===== src/rtl/moonbase_bus_pkg.sv =====
// Shared types and bus encoding for the moonbase external bus arbiter.
// The 8-bit bus word matches the CPU core's latch/SRAM wiring.
package moonbase_bus_pkg;

  typedef enum logic [1:0] {
    IDLE = 2'd0,
    ADDR = 2'd1,
    XFER = 2'd2
  } state_t;

  localparam logic [7:0] BUS_IDLE = 8'h70;

  localparam int STROBE    = 7;
  localparam int SPACE     = 6;
  localparam int WR_RAM_N  = 5;
  localparam int WR_DATA_N = 4;

  typedef struct packed {
    logic       we;
    logic       dev;
    logic       space;
    logic [6:0] addr;
    logic [3:0] wdata;
  } xact_t;

  // Data-phase bus word; both write strobes stay high on reads.
  function automatic logic [7:0] xfer_bus(input xact_t x);
    logic [7:0] b;
    b            = '0;
    b[SPACE]     = x.space;
    b[WR_RAM_N]  = x.we ? x.dev : 1'b1;
    b[WR_DATA_N] = x.we ? ~x.dev : 1'b1;
    b[3:0]       = x.wdata;
    return b;
  endfunction

endpackage


===== src/rtl/moonbase_rr_pick.sv =====
// Two-way requester pick: round-robin against last winner or fixed r0 priority.
// The requester being acked this cycle is masked out so it cannot win twice.
module moonbase_rr_pick (
  input  logic [1:0] req,
  input  logic       last,
  input  logic       rr,
  input  logic [1:0] exclude,
  output logic       win_valid,
  output logic       win_idx
);

  logic [1:0] cand;

  always_comb begin
    cand      = req & ~exclude;
    win_valid = |cand;
    win_idx   = 1'b0;
    if (cand == 2'b11) begin
      win_idx = rr ? ~last : 1'b0;
    end else begin
      win_idx = cand[1];
    end
  end

endmodule


===== src/rtl/moonbase_bus_arbiter.sv =====
// Arbitrates the multiplexed external bus between r0 and r1, sequencing each
// transaction as an address strobe followed by a read or timed write phase.
module moonbase_bus_arbiter
  import moonbase_bus_pkg::*;
#(
  parameter bit RR        = 1'b1,
  parameter int WR_CYCLES = 1
) (
  input  logic       clk,
  input  logic       reset,
  input  logic       r0_req,
  input  logic       r0_we,
  input  logic       r0_dev,
  input  logic       r0_space,
  input  logic [6:0] r0_addr,
  input  logic [3:0] r0_wdata,
  output logic       r0_ack,
  output logic [3:0] r0_rdata,
  input  logic       r1_req,
  input  logic       r1_we,
  input  logic       r1_dev,
  input  logic       r1_space,
  input  logic [6:0] r1_addr,
  input  logic [3:0] r1_wdata,
  output logic       r1_ack,
  output logic [3:0] r1_rdata,
  input  logic [3:0] ram_in,
  input  logic [1:0] dev_in,
  output logic [7:0] bus_out,
  output logic [1:0] grant,
  output logic       busy
);

  localparam logic [1:0] WR_LOAD = 2'(WR_CYCLES - 1);

  state_t     state_q, state_d;
  xact_t      xact_q, r0_x, r1_x, win_x;
  logic       owner_q, last_q;
  logic [1:0] wcnt_q;
  logic       xfer_last, arb_en, win_valid, win_idx;
  logic [1:0] ack_vec;
  logic [3:0] rd_data;

  assign r0_x = {r0_we, r0_dev, r0_space, r0_addr, r0_wdata};
  assign r1_x = {r1_we, r1_dev, r1_space, r1_addr, r1_wdata};

  assign xfer_last = (state_q == XFER) && (!xact_q.we || (wcnt_q == 2'd0));
  assign ack_vec   = xfer_last ? (owner_q ? 2'b10 : 2'b01) : 2'b00;
  assign arb_en    = (state_q == IDLE) || xfer_last;

  moonbase_rr_pick u_pick (
    .req      ({r1_req, r0_req}),
    .last     (last_q),
    .rr       (RR),
    .exclude  (ack_vec),
    .win_valid(win_valid),
    .win_idx  (win_idx)
  );

  assign win_x = win_idx ? r1_x : r0_x;

  always_comb begin
    state_d = state_q;
    unique case (state_q)
      IDLE:    if (win_valid) state_d = ADDR;
      ADDR:    state_d = XFER;
      XFER:    if (xfer_last) state_d = win_valid ? ADDR : IDLE;
      default: state_d = IDLE;
    endcase
  end

  // Fields are captured only at a win, so requesters may change them after ack.
  always_ff @(posedge clk or posedge reset) begin
    if (reset) begin
      state_q <= IDLE;
      owner_q <= 1'b0;
      last_q  <= 1'b1;
      xact_q  <= '0;
      wcnt_q  <= 2'd0;
    end else begin
      state_q <= state_d;
      if (arb_en && win_valid) begin
        xact_q  <= win_x;
        owner_q <= win_idx;
        last_q  <= win_idx;
      end
      if (state_q == ADDR) begin
        wcnt_q <= WR_LOAD;
      end else if ((state_q == XFER) && (wcnt_q != 2'd0)) begin
        wcnt_q <= wcnt_q - 2'd1;
      end
    end
  end

  always_comb begin
    bus_out = BUS_IDLE;
    unique case (state_q)
      ADDR: begin
        bus_out         = {1'b0, xact_q.addr};
        bus_out[STROBE] = 1'b1;
      end
      XFER:    bus_out = xfer_bus(xact_q);
      default: bus_out = BUS_IDLE;
    endcase
  end

  assign busy  = (state_q != IDLE);
  assign grant = busy ? (owner_q ? 2'b10 : 2'b01) : 2'b00;

  // Read data passes straight through from the external parts during the ack cycle.
  assign rd_data  = xact_q.dev ? {2'b00, dev_in} : ram_in;
  assign r0_ack   = ack_vec[0];
  assign r1_ack   = ack_vec[1];
  assign r0_rdata = (ack_vec[0] && !xact_q.we) ? rd_data : 4'h0;
  assign r1_rdata = (ack_vec[1] && !xact_q.we) ? rd_data : 4'h0;

endmodule

===== config.mk =====
export PLATFORM = asap7
export DESIGN_NAME = moonbase_bus_arbiter
export DESIGN_NICKNAME = d
export VERILOG_FILES = /design/src/rtl/moonbase_bus_pkg.sv /design/src/rtl/moonbase_rr_pick.sv /design/src/rtl/moonbase_bus_arbiter.sv
export SDC_FILE = /design/constraint.sdc
export NUM_CORES = 1
export LEC_CHECK = 0
export BUFFER_PORTS_ARGS = -buffer_cell BUFx2_ASAP7_75t_R
export CAP_MARGIN = 20
export CORE_ASPECT_RATIO = 1.2
export CORE_MARGIN = 1
export CORE_UTILIZATION = 50
export CORNER = TC
export DETAILED_ROUTE_END_ITERATION = 8
export PLACE_DENSITY = 0.84
export SETUP_SLACK_MARGIN = 2.0
export SYNTH_ARGS = -nofsm -noshare
export SYNTH_HDL_FRONTEND = slang
export SYNTH_HIERARCHICAL = 1
export SYNTH_MINIMUM_KEEP_SIZE = 0
export SYNTH_SLANG_ARGS = --single-unit
export TNS_END_PERCENT = 1

===== constraint.sdc =====
# times in ps, capacitances in fF
create_clock -name clk -period 495 [get_ports clk]
set_clock_uncertainty 20 [all_clocks]
set_input_delay 49.5 -clock clk [delete_from_list [all_inputs] [get_ports clk]]
set_output_delay 49.5 -clock clk [all_outputs]
set_load 3 [all_outputs]

==> results of run 1 <==
through the flow:
step	cells	instance area, sq um	hold slack [ps]	utilization, %
floorplan	180	21.08	36.30	-
global placement	277	25.56	39.21	66.15
detailed placement	277	25.56	39.46	66.15
CTS	281	25.85	13.61	66.91
global route	281	25.85	10.57	66.91
finish	281	25.85	13.95	66.91
placed cells by master, fill, tap and decap left out, drive strengths merged, types with 3 or more instances in the layout:
| cell type | n |
|---|---|
| AND2 | 22 |
| AO21 | 31 |
| AO22 | 5 |
| AND3 | 5 |
| NAND2 | 6 |
| DFFASRHQN | 20 |
| OA21 | 17 |
| TIEHI | 21 |
| BUF | 61 |
| INV | 26 |
| AND4 | 3 |
kinds of logic (layout without fill, tap and decap cells):
family / after synthesis / count (layout) / share of synthesized area [%]
buffers and inverters: 36 / 87 / 11.54
flip-flops: 20 / 20 / 37.52
AND/OR/NAND/NOR: 43 / 43 / 19.99
AO/OA/AOI/OAI: 60 / 60 / 30.74
other: 1 / 21 / 0.2165
routing by layer:
metal	vias up	share of wire, %	track usage [%]
M7	-	0	0
M6	0	0	0
M5	0	5.5	3.028
M4	22	15	4.085
M3	108	46	15.43
M2	844	33	14.40
M1	655	-	-
path summary, 6_finish.rpt:
| path | to | slack (ps) | start | cells after the start |
|---|---|---|---|---|
| worst max-delay path | owner_q | 84 | state_q[1] | 9 |
| worst min-delay path | xact_q[5] | 14 | r0_addr[1] | 3 |
| worst max register to register | owner_q | 84 | state_q[1] | 9 |
| max in group asynchronous | last_q | 362 | reset | 2 |
| min in group asynchronous | xact_q[0] | 18 | reset | 2 |
| worst min register to register | last_q | 38 | last_q | 1 |
sequential cells by signal, summed over array words and instances (netlist names):
| register | flops |
|---|---|
| xact_q | 14 |
| owner_q | 1 |
| wcnt_q | 2 |
| last_q | 1 |
| state_q | 2 |
final cells by class:
class | count | area [sq um]
Fill cell | 244 | 12.79
Clock inverter | 1 | 0.07290
Inverter | 25 | 1.123
Sequential cell | 20 | 7.582
Multi-Input combinational cell | 103 | 10.25
Tie cell | 21 | 0.9185
Tap cell | 50 | 1.458
Clock buffer | 3 | 0.2187
Timing Repair Buffer | 58 | 4.228
power by group through the flow:
stage	Combinational (mW)	Clock [mW]	Sequential [mW]
6_report	0.166	0.0227	0.0986
5_1_grt	0.173	0.0244	0.100
4_1_cts	0.166	0.0227	0.0986
3_5_place_dp	0.166	0	0.100
3_3_place_gp	0.165	0	0.100
2_1_floorplan	0.152	0	0.0915
worst register-to-register path, delay by kind of cell (launching register included):
family                 cells  stage delay (ps)
buffers and inverters      3               84
flip-flops                 1               94
AO/OA/AOI/OAI              2               53
AND/OR/NAND/NOR            4              143
==> run_results.csv, run 1 <==
group,metric,value,unit
logic_synthesis,synth_top_area_cell,"DFFASRHQNx1",
pwr,vdd_ir_drop_max,0.004562,V
route,wl_per_cell,1.477,um
route,vias_per_cell,5.797,
clock_tree,clock_latency,48,ps
floorplanning,dieArea,69.95,sq um
logic_synthesis,yosysWarnings,33,
floorplanning,num_rows,25,
place,dp_hpwl,328.4,um
route,routed_wl,415,um
pwr,pwr-share-comb,57.7,%
route,wl_m4,61,um
setup_path,critPathRequiredTime,504,ps
logic_synthesis,synth_common_cells,"AO21x1 (31), INVx1 (23), AND2x2 (22)",
pwr,p_leak,18.64,nW
sta,final.min_clock_period,411.2,ps
setup_path,crit_chain,"INVx1, AND2x2, AND3x1, INVx2, OA211x2, NOR2x2, INVx1, AND3x1, AOI21x1",
setup_path,path_buf_inv,3,
route,wl_m3,191,um
sta,slew_headroom,45.12,%
setup_path,crit_path_max_fanout,15,
clock_tree,postCtsSetupRepairBufs,0,
route,dr.first_iter.drc_count,27,
logic_synthesis,yosysMostFrequentCell,"AO21x1",
global_routing,track_usage,7.545,%
route,detailroute.via_count,1629,
sta,finalMaxSlewViolations,0,
logic_synthesis,yosysTopAreaCellShare,37.52,%
pwr,p_sw_share,41.87,%
pwr,p_seq_share,34.4,%
logic_synthesis,yosys-top-cells-area,"DFFASRHQNx1 (38%), AO21x1 (13%), AND2x2 (9.5%)",
setup_path,crit_path_end_kind,"flip-flop",
place,numPortBuffers,58,
global_routing,grt_pass1_vias,1626,
route,drtAntennaViolNets,0,
pwr,power,287.0,uW
sta,fin_setup_tns,0,ps
place,globalplace.congestion,0.4935,
cells_and_area,final_nets,270,
logic_synthesis,syn_inst,160,
logic_synthesis,synth.yosys.seq_area_share,37.52,%
route,route.detailed.drc,0,
floorplanning,start_util,52.30,%
clock_tree,cts_buffers,3,
setup_path,slowest_delay,94,ps
clock_tree,cts_hold_buf,0,
clock_tree,cts.repair.resized,0,
sta,hold_viol,0,
sta,setup_violations,0,
logic_synthesis,syn_avg_cell_area,0.1263,sq um
logic_synthesis,synth_cell_type_count,27,
sta,fmax,2432,MHz
sta,worstMarginPinSlew,175.6,ps
worst_hold_path,hp-class,"in2reg",
cells_and_area,diodes,0,
sta,rsz0062_at_grt,"false",
clock_tree,clkSinkCount,20,
cells_and_area,area_growth_syn_to_layout,27.92,%
global_routing,grt_pass1_wl,671,um
setup_path,critPathLaunchType,"flip-flop",
logic_synthesis,ys_ff_latch,20,
pwr,p_per_area,11100,nW/um^2
pwr,p_int,166.8,uW
floorplanning,die_h,8.964,um
logic_synthesis,syn-cell-area,20.21,sq um
sta,layout_setup_ws,83.82,ps
pwr,clkPwrFrac,7.9,%
setup_path,crit_family,"simple AND/OR/NAND/NOR gates",
clock_tree,h-tree-depth,1,
status,status,"completed",
sta,fin_crit_sh,83.07,%
clock_tree,cts_tree,"done",
route,wl_m2,139,um
logic_synthesis,async_flop_share,100.0,%
setup_path,worstPathArrival,420,ps
clock_tree,clockRootBuffer,"BUFx2",
floorplanning,io_pins,59,
setup_path,crit_type,"reg2reg",
place,place_ws,84.40,ps
floorplanning,coreArea,38.64,sq um
clock_tree,clock_path_buffers,2,
pwr,power.switching,120.2,uW
route,first_pass_iters,2,
cells_and_area,drive_above_1_share,48.48,%
global_routing,grt-ovfl-total,0,
global_routing,grt_max_degree,21,
clock_tree,path_clk_slew,37,ps
logic_synthesis,synth-main-ff-cell,"DFFASRHQNx1",
floorplanning,die_x,7.803,um
setup_path,slowest_stage,"DFFASRHQNx1",
run,drv_cap,0,
(Power assumes the default switching activity.)
==> inputs of run 2 (changes only) <==
--- a/config.mk
+++ b/config.mk
@@ -9,10 +9,10 @@
 export CAP_MARGIN = 20
 export CORE_ASPECT_RATIO = 1.2
 export CORE_MARGIN = 1
-export CORE_UTILIZATION = 50
+export CORE_UTILIZATION = 46
 export CORNER = TC
 export DETAILED_ROUTE_END_ITERATION = 8
-export PLACE_DENSITY = 0.84
+export PLACE_DENSITY = 0.81
 export SETUP_SLACK_MARGIN = 2.0
 export SYNTH_ARGS = -nofsm -noshare
 export SYNTH_HDL_FRONTEND = slang
==> constraint.sdc (replaced) <==
# times in ps, capacitances in fF
create_clock -name clk -period 330 [get_ports clk]
set_clock_uncertainty 20 [all_clocks]
set_input_delay 33 -clock clk [delete_from_list [all_inputs] [get_ports clk]]
set_output_delay 33 -clock clk [all_outputs]
set_load 3 [all_outputs]
==> run_results.csv, run 2 (synthesis gave the netlist of run 1 again) <==
group,metric,value,unit
sta,final.min_clock_period,322.8,ps
cells_and_area,multiInputGateArea,10.61,sq um
floorplanning,start_util,48.03,%
route,routed_wl,458,um
place,numPortBuffers,58,
cells_and_area,reg.largest.list,"xact_q (14), state_q (2), wcnt_q (2)",
global_routing,grt_pass1_vias,1675,
route,detailroute.via_count,1714,
floorplanning,io_pins,59,
cells_and_area,fin_area,28.30,sq um
worst_hold_path,hp-class,"in2reg",
setup_path,crit_end,"xact_q[6]",
clock_tree,path_clk_slew,34,ps
place,placed_cell_area,26.74,sq um
clock_tree,clock_latency,47,ps
setup_path,worst_r2r_startpoint,"state_q[1]",
cells_and_area,largest_reg_flops,14,
clock_tree,cts_buffers,3,
route,wl_per_cell,1.507,um
floorplanning,die_x,8.050,um
pwr,p_per_area,16840,nW/um^2
cells_and_area,area_growth_syn_to_layout,40.04,%
cells_and_area,final_cell_mix,"BUFx2 (68), AO21x1 (31), INVx1 (21), TIEHIx1 (21)",
clock_tree,clockRootBuffer,"BUFx2",
sta,fin_crit_sh,97.81,%
route,route.detailed.drc,0,
global_routing,grt_max_degree,21,
clock_tree,h-tree-depth,1,
route,dr.first_iter.drc_count,15,
clock_tree,cts_tree,"done",
sta,fmax,3098,MHz
status,status,"completed",
sta,worstMarginPinSlew,170.0,ps
sta,hold_viol,0,
place,dp_hpwl,359.6,um
run,drv_cap,0,
floorplanning,num_rows,26,
global_routing,grt-ovfl-total,0,
place,globalplace.congestion,0.4951,
pwr,vdd_ir_drop_max,0.003145,V
cells_and_area,regMostFlops,"xact_q",
cells_and_area,seqCellArea,7.582,sq um
clock_tree,clkSinkCount,20,
pwr,power,476.6,uW
setup_path,reg2reg_depth,10,
setup_path,crit_type,"reg2reg",
worst_hold_path,whs_path_depth,3,
floorplanning,coreArea,42.08,sq um
setup_path,startpoint,"state_q[1]",
floorplanning,dieArea,74.54,sq um
floorplanning,die_h,9.260,um
setup_path,crit_path_max_fanout,9,
setup_path,crit_path_end_kind,"flip-flop",
cells_and_area,diodes,0,
setup_path,critPathLaunchType,"flip-flop",
route,vias_per_cell,5.638,
cells_and_area,n_fill_cell,245,
sta,finalMaxSlewViolations,0,
global_routing,track_usage,7.704,%
sta,slew_headroom,46.86,%
sta,fin_hold_ws,1.235,ps
setup_path,reg2reg_slack,7,ps
cells_and_area,final_nets,291,
sta,setup_violations,0,
pwr,p_leak,21.95,nW
route,drtAntennaViolNets,0,
setup_path,worstReg2RegEnd,"xact_q[6]",
route,first_pass_iters,2,
setup_path,critPathRequiredTime,341,ps
cells_and_area,drive_above_1_share,54.76,%
cells_and_area,layout_commonest_cell,"BUFx2",
setup_path,worstPathArrival,333,ps
sta,rsz0062_at_grt,"true",
global_routing,grt_pass1_wl,743,um
clock_tree,clock_path_buffers,2,
run 2: cell count changes in the layout (fill, tap and decap cells not counted), moves of 2 or more:
cell	before	now
BUFx3	0	12
BUFx2	61	68
AND3x1	5	2
AND2x2	22	20
AND2x4	0	2
AND3x4	0	2
BUFx6f	0	2
INVx1	23	21
run 2: routing by layer:
metal	wire length, um	vias up	global-route usage [%]
M6	0	2	0
M3	223	111	16.10
M7	0	-	0
M1	-	697	-
M5	21	2	2.811
M2	155	881	15.29
M4	57	21	3.333
run 2: how the worst min path moves through the flow:
| stage | start | end | slack (ps) |
|---|---|---|---|
| floorplan | reset | owner_q | 32 |
| global placement | last_q | last_q | 39 |
| detailed placement | last_q | last_q | 40 |
| CTS | r0_wdata[2] | xact_q[2] | 0.08 |
| global route | r0_addr[6] | xact_q[10] | 0.1 |
| finish | r0_addr[6] | xact_q[10] | 1 |
run 2: per-stage QoR:
stage / TNS (ps) / utilization (%) / instances / worst slack (ps)
detailed placement: -9.245 / 63.55 / 287 / -4.909
floorplan: -161.3 / - / 180 / -14.66
finish: 0 / 67.26 / 304 / 7.227
CTS: 0 / 65.77 / 297 / 5.673
global route: 0 / 67.26 / 304 / 0.8386
global placement: 0 / 63.55 / 287 / 0.5037
run 2: final cells by class:
type                       count  share of cell area [%]
inverter                      25                   4.225
clock buffer                   4                   1.391
tap                           52                   5.358
sequential                    20                   26.79
timing repair buffer          79                   21.48
multi-input combinational    103                   37.51
tie                           21                   3.246
run 2: where the power goes:
group | internal [mW] | switching [mW]
clock | 0.0195 | 0.0218
combinational | 0.151 | 0.148
sequential | 0.117 | 0.0195
total | 0.288 | 0.189
run 2: timing repair:
action	4_1_cts	5_1_grt
resized for setup	1	1
setup buffers	2	4
pin swaps	0	2
endpoints found under the hold margin	4	3
endpoints found under the setup margin	2	11
hold buffers	4	3
run 2: worst max-delay path: stages (launching register included):
cell	delay (ps)
DFFASRHQNx1	74
INVx3	13
AND2x4	25
AND3x4	30
INVx2	7
OA211x2	38
NOR2x2	20
BUFx6f	24
AND2x2	20
AO21x1	14
OA21x2	20
==> inputs of run 3 (changes only) <==
--- a/config.mk
+++ b/config.mk
@@ -12,8 +12,9 @@
 export CORE_UTILIZATION = 46
 export CORNER = TC
 export DETAILED_ROUTE_END_ITERATION = 8
-export PLACE_DENSITY = 0.81
+export PLACE_DENSITY = 0.78
 export SETUP_SLACK_MARGIN = 2.0
+export SLEW_MARGIN = 20
 export SYNTH_ARGS = -nofsm -noshare
 export SYNTH_HDL_FRONTEND = slang
 export SYNTH_HIERARCHICAL = 1
==> run_results.csv, run 3 (synthesis gave the netlist of run 1 again) <==
group,metric,value,unit
status,status,"completed",
pwr,power.switching,192.9,uW
cells_and_area,n_fill_cell,241,
clock_tree,clock_latency,46,ps
place,globalplace.congestion,0.5111,
floorplanning,io_pins,59,
sta,worstMarginPinSlew,83.87,ps
sta,hold_viol,0,
sta,final.min_clock_period,320.2,ps
setup_path,crit_path_max_fanout,8,
pwr,p_per_area,16780,nW/um^2
sta,setup_violations,0,
sta,fmax,3123,MHz
route,routed_wl,479,um
pwr,vdd_ir_drop_max,0.002959,V
run,drv_cap,0,
clock_tree,cts_tree,"done",
setup_path,worstPathArrival,330,ps
cells_and_area,seqCellArea,7.582,sq um
global_routing,grt_pass1_vias,1558,
setup_path,path_buf_inv,2,
setup_path,slowest_delay,74,ps
clock_tree,h-tree-depth,1,
setup_path,slowest_stage,"DFFASRHQNx1",
route,detailroute.via_count,1743,
place,place_ws,-5.519,ps
cells_and_area,drive_above_1_share,54.62,%
floorplanning,die_x,8.050,um
pwr,p_sw_share,40.98,%
cells_and_area,final_cell_mix,"BUFx2 (65), AO21x1 (31), TIEHIx1 (21)",
setup_path,crit_chain,"INVx3, AND2x4, AND3x4, INVx2, OA211x2, NOR2x1, AND2x2, AO21x1, OA21x2",
global_routing,track_usage,7.609,%
sta,finalMaxSlewViolations,0,
pwr,p_seq_share,28.9,%
setup_path,crit_type,"reg2reg",
setup_path,crit_path_end_kind,"flip-flop",
route,first_pass_iters,2,
route,vias_per_cell,5.791,
route,wl_per_cell,1.591,um
pwr,clkPwrFrac,6.5,%
clock_tree,clkSinkCount,20,
clock_tree,path_clk_slew,34,ps
global_routing,grt-ovfl-total,0,
floorplanning,num_rows,26,
clock_tree,clockRootBuffer,"BUFx2",
sta,rsz0062_at_grt,"false",
floorplanning,start_util,48.03,%
sta,layout_setup_ws,9.789,ps
cells_and_area,final_nets,289,
route,drtAntennaViolNets,0,
floorplanning,die_h,9.260,um
place,numPortBuffers,58,
cells_and_area,reg.largest.list,"xact_q (14), state_q (2), wcnt_q (2)",
cells_and_area,regMostFlops,"xact_q",
floorplanning,dieArea,74.54,sq um
sta,fin_crit_sh,97.03,%
place,dp_hpwl,360.2,um
cells_and_area,area_growth_syn_to_layout,38.74,%
cells_and_area,diodes,0,
sta,slew_headroom,73.79,%
global_routing,grt_max_degree,18,
pwr,p_int,277.7,uW
cells_and_area,largest_reg_flops,14,
setup_path,critPathLaunchType,"flip-flop",
pwr,pwr-share-comb,64.6,%
cells_and_area,multiInputGateArea,10.94,sq um
route,dr.first_iter.drc_count,50,
floorplanning,coreArea,42.08,sq um
setup_path,crit_family,"simple AND/OR/NAND/NOR gates",
cells_and_area,layout_commonest_cell,"BUFx2",
clock_tree,cts_buffers,3,
sta,fin_setup_tns,0,ps
pwr,p_leak,21.41,nW
clock_tree,clock_path_buffers,2,
global_routing,grt_pass1_wl,736,um
worst_hold_path,hp-class,"in2reg",
setup_path,critPathRequiredTime,340,ps
route,route.detailed.drc,0,
run 3: changes by cell type in the layout (fill, tap and decap cells not counted), sizes merged:
cell | previous run | this run
BUF | 83 | 78
NAND2 | 6 | 7
NOR2 | 1 | 2
run 3: worst paths after layout:
path | end | depth (start not counted) | slack [ps] | from
worst max-delay path | xact_q[11] | 9 | 10 | state_q[1]
max in group asynchronous | xact_q[10] | 5 | 204 | reset
worst min register to register | last_q | 1 | 37 | last_q
worst min-delay path | xact_q[1] | 3 | 1 | r0_wdata[1]
min in group asynchronous | owner_q | 4 | 14 | reset
worst max register to register | xact_q[11] | 9 | 10 | state_q[1]
run 3: tightest hold or removal path, stage by stage:
cell and delay (ps):
BUFx2 15, AO21x1 18, OA21x2 22
run 3: power groups by stage:
stage          clock (mW)  sequential [mW]  combinational, mW
6_report           0.0304            0.136              0.304
5_1_grt            0.0321            0.138              0.316
4_1_cts            0.0301            0.136              0.288
3_5_place_dp            0            0.139              0.286
3_3_place_gp            0            0.138              0.284
2_1_floorplan           0            0.137              0.240
run 3: layer usage:
metal  routed length, um  vias up  GRT usage (%)
M1                     -      694              -
M2                   175      906          16.81
M3                   231      119          15.13
M4                    52       24          2.896
M5                    20        0          2.295
M6                     0        0              0
M7                     0        -              0
run 3: area by class of cell:
class | instances | area share [%]
sequential | 20 | 27.04
multi-input combinational | 105 | 39.00
clock buffer | 3 | 0.7800
tap | 52 | 5.408
inverter | 25 | 4.316
tie | 21 | 3.276
timing repair buffer | 75 | 20.18
run 3: through the flow:
step | cells | area (sq um) | total power [mW] | hold WS, ps | utilization, %
after floorplan | 180 | 21.68 | 0.3773 | 32.28 | -
after detailed placement | 288 | 26.83 | 0.4244 | 33.71 | 63.76
after CTS | 293 | 27.24 | 0.4545 | 1.883 | 64.73
after global placement | 288 | 26.83 | 0.4227 | 33.21 | 63.76
final | 301 | 28.04 | 0.4706 | 1.293 | 66.63
after global routing | 301 | 28.04 | 0.4860 | 0.5023 | 66.63
run 3: repair_timing:
action / CTS / global route
endpoints found under the hold margin: 8 / 2
setup endpoints to repair: 10 / 21
gates resized for setup: 2 / 3
pin swaps: 1 / 3
setup buffers: 0 / 4
hold buffers: 2 / 2
gates cloned: 0 / 2
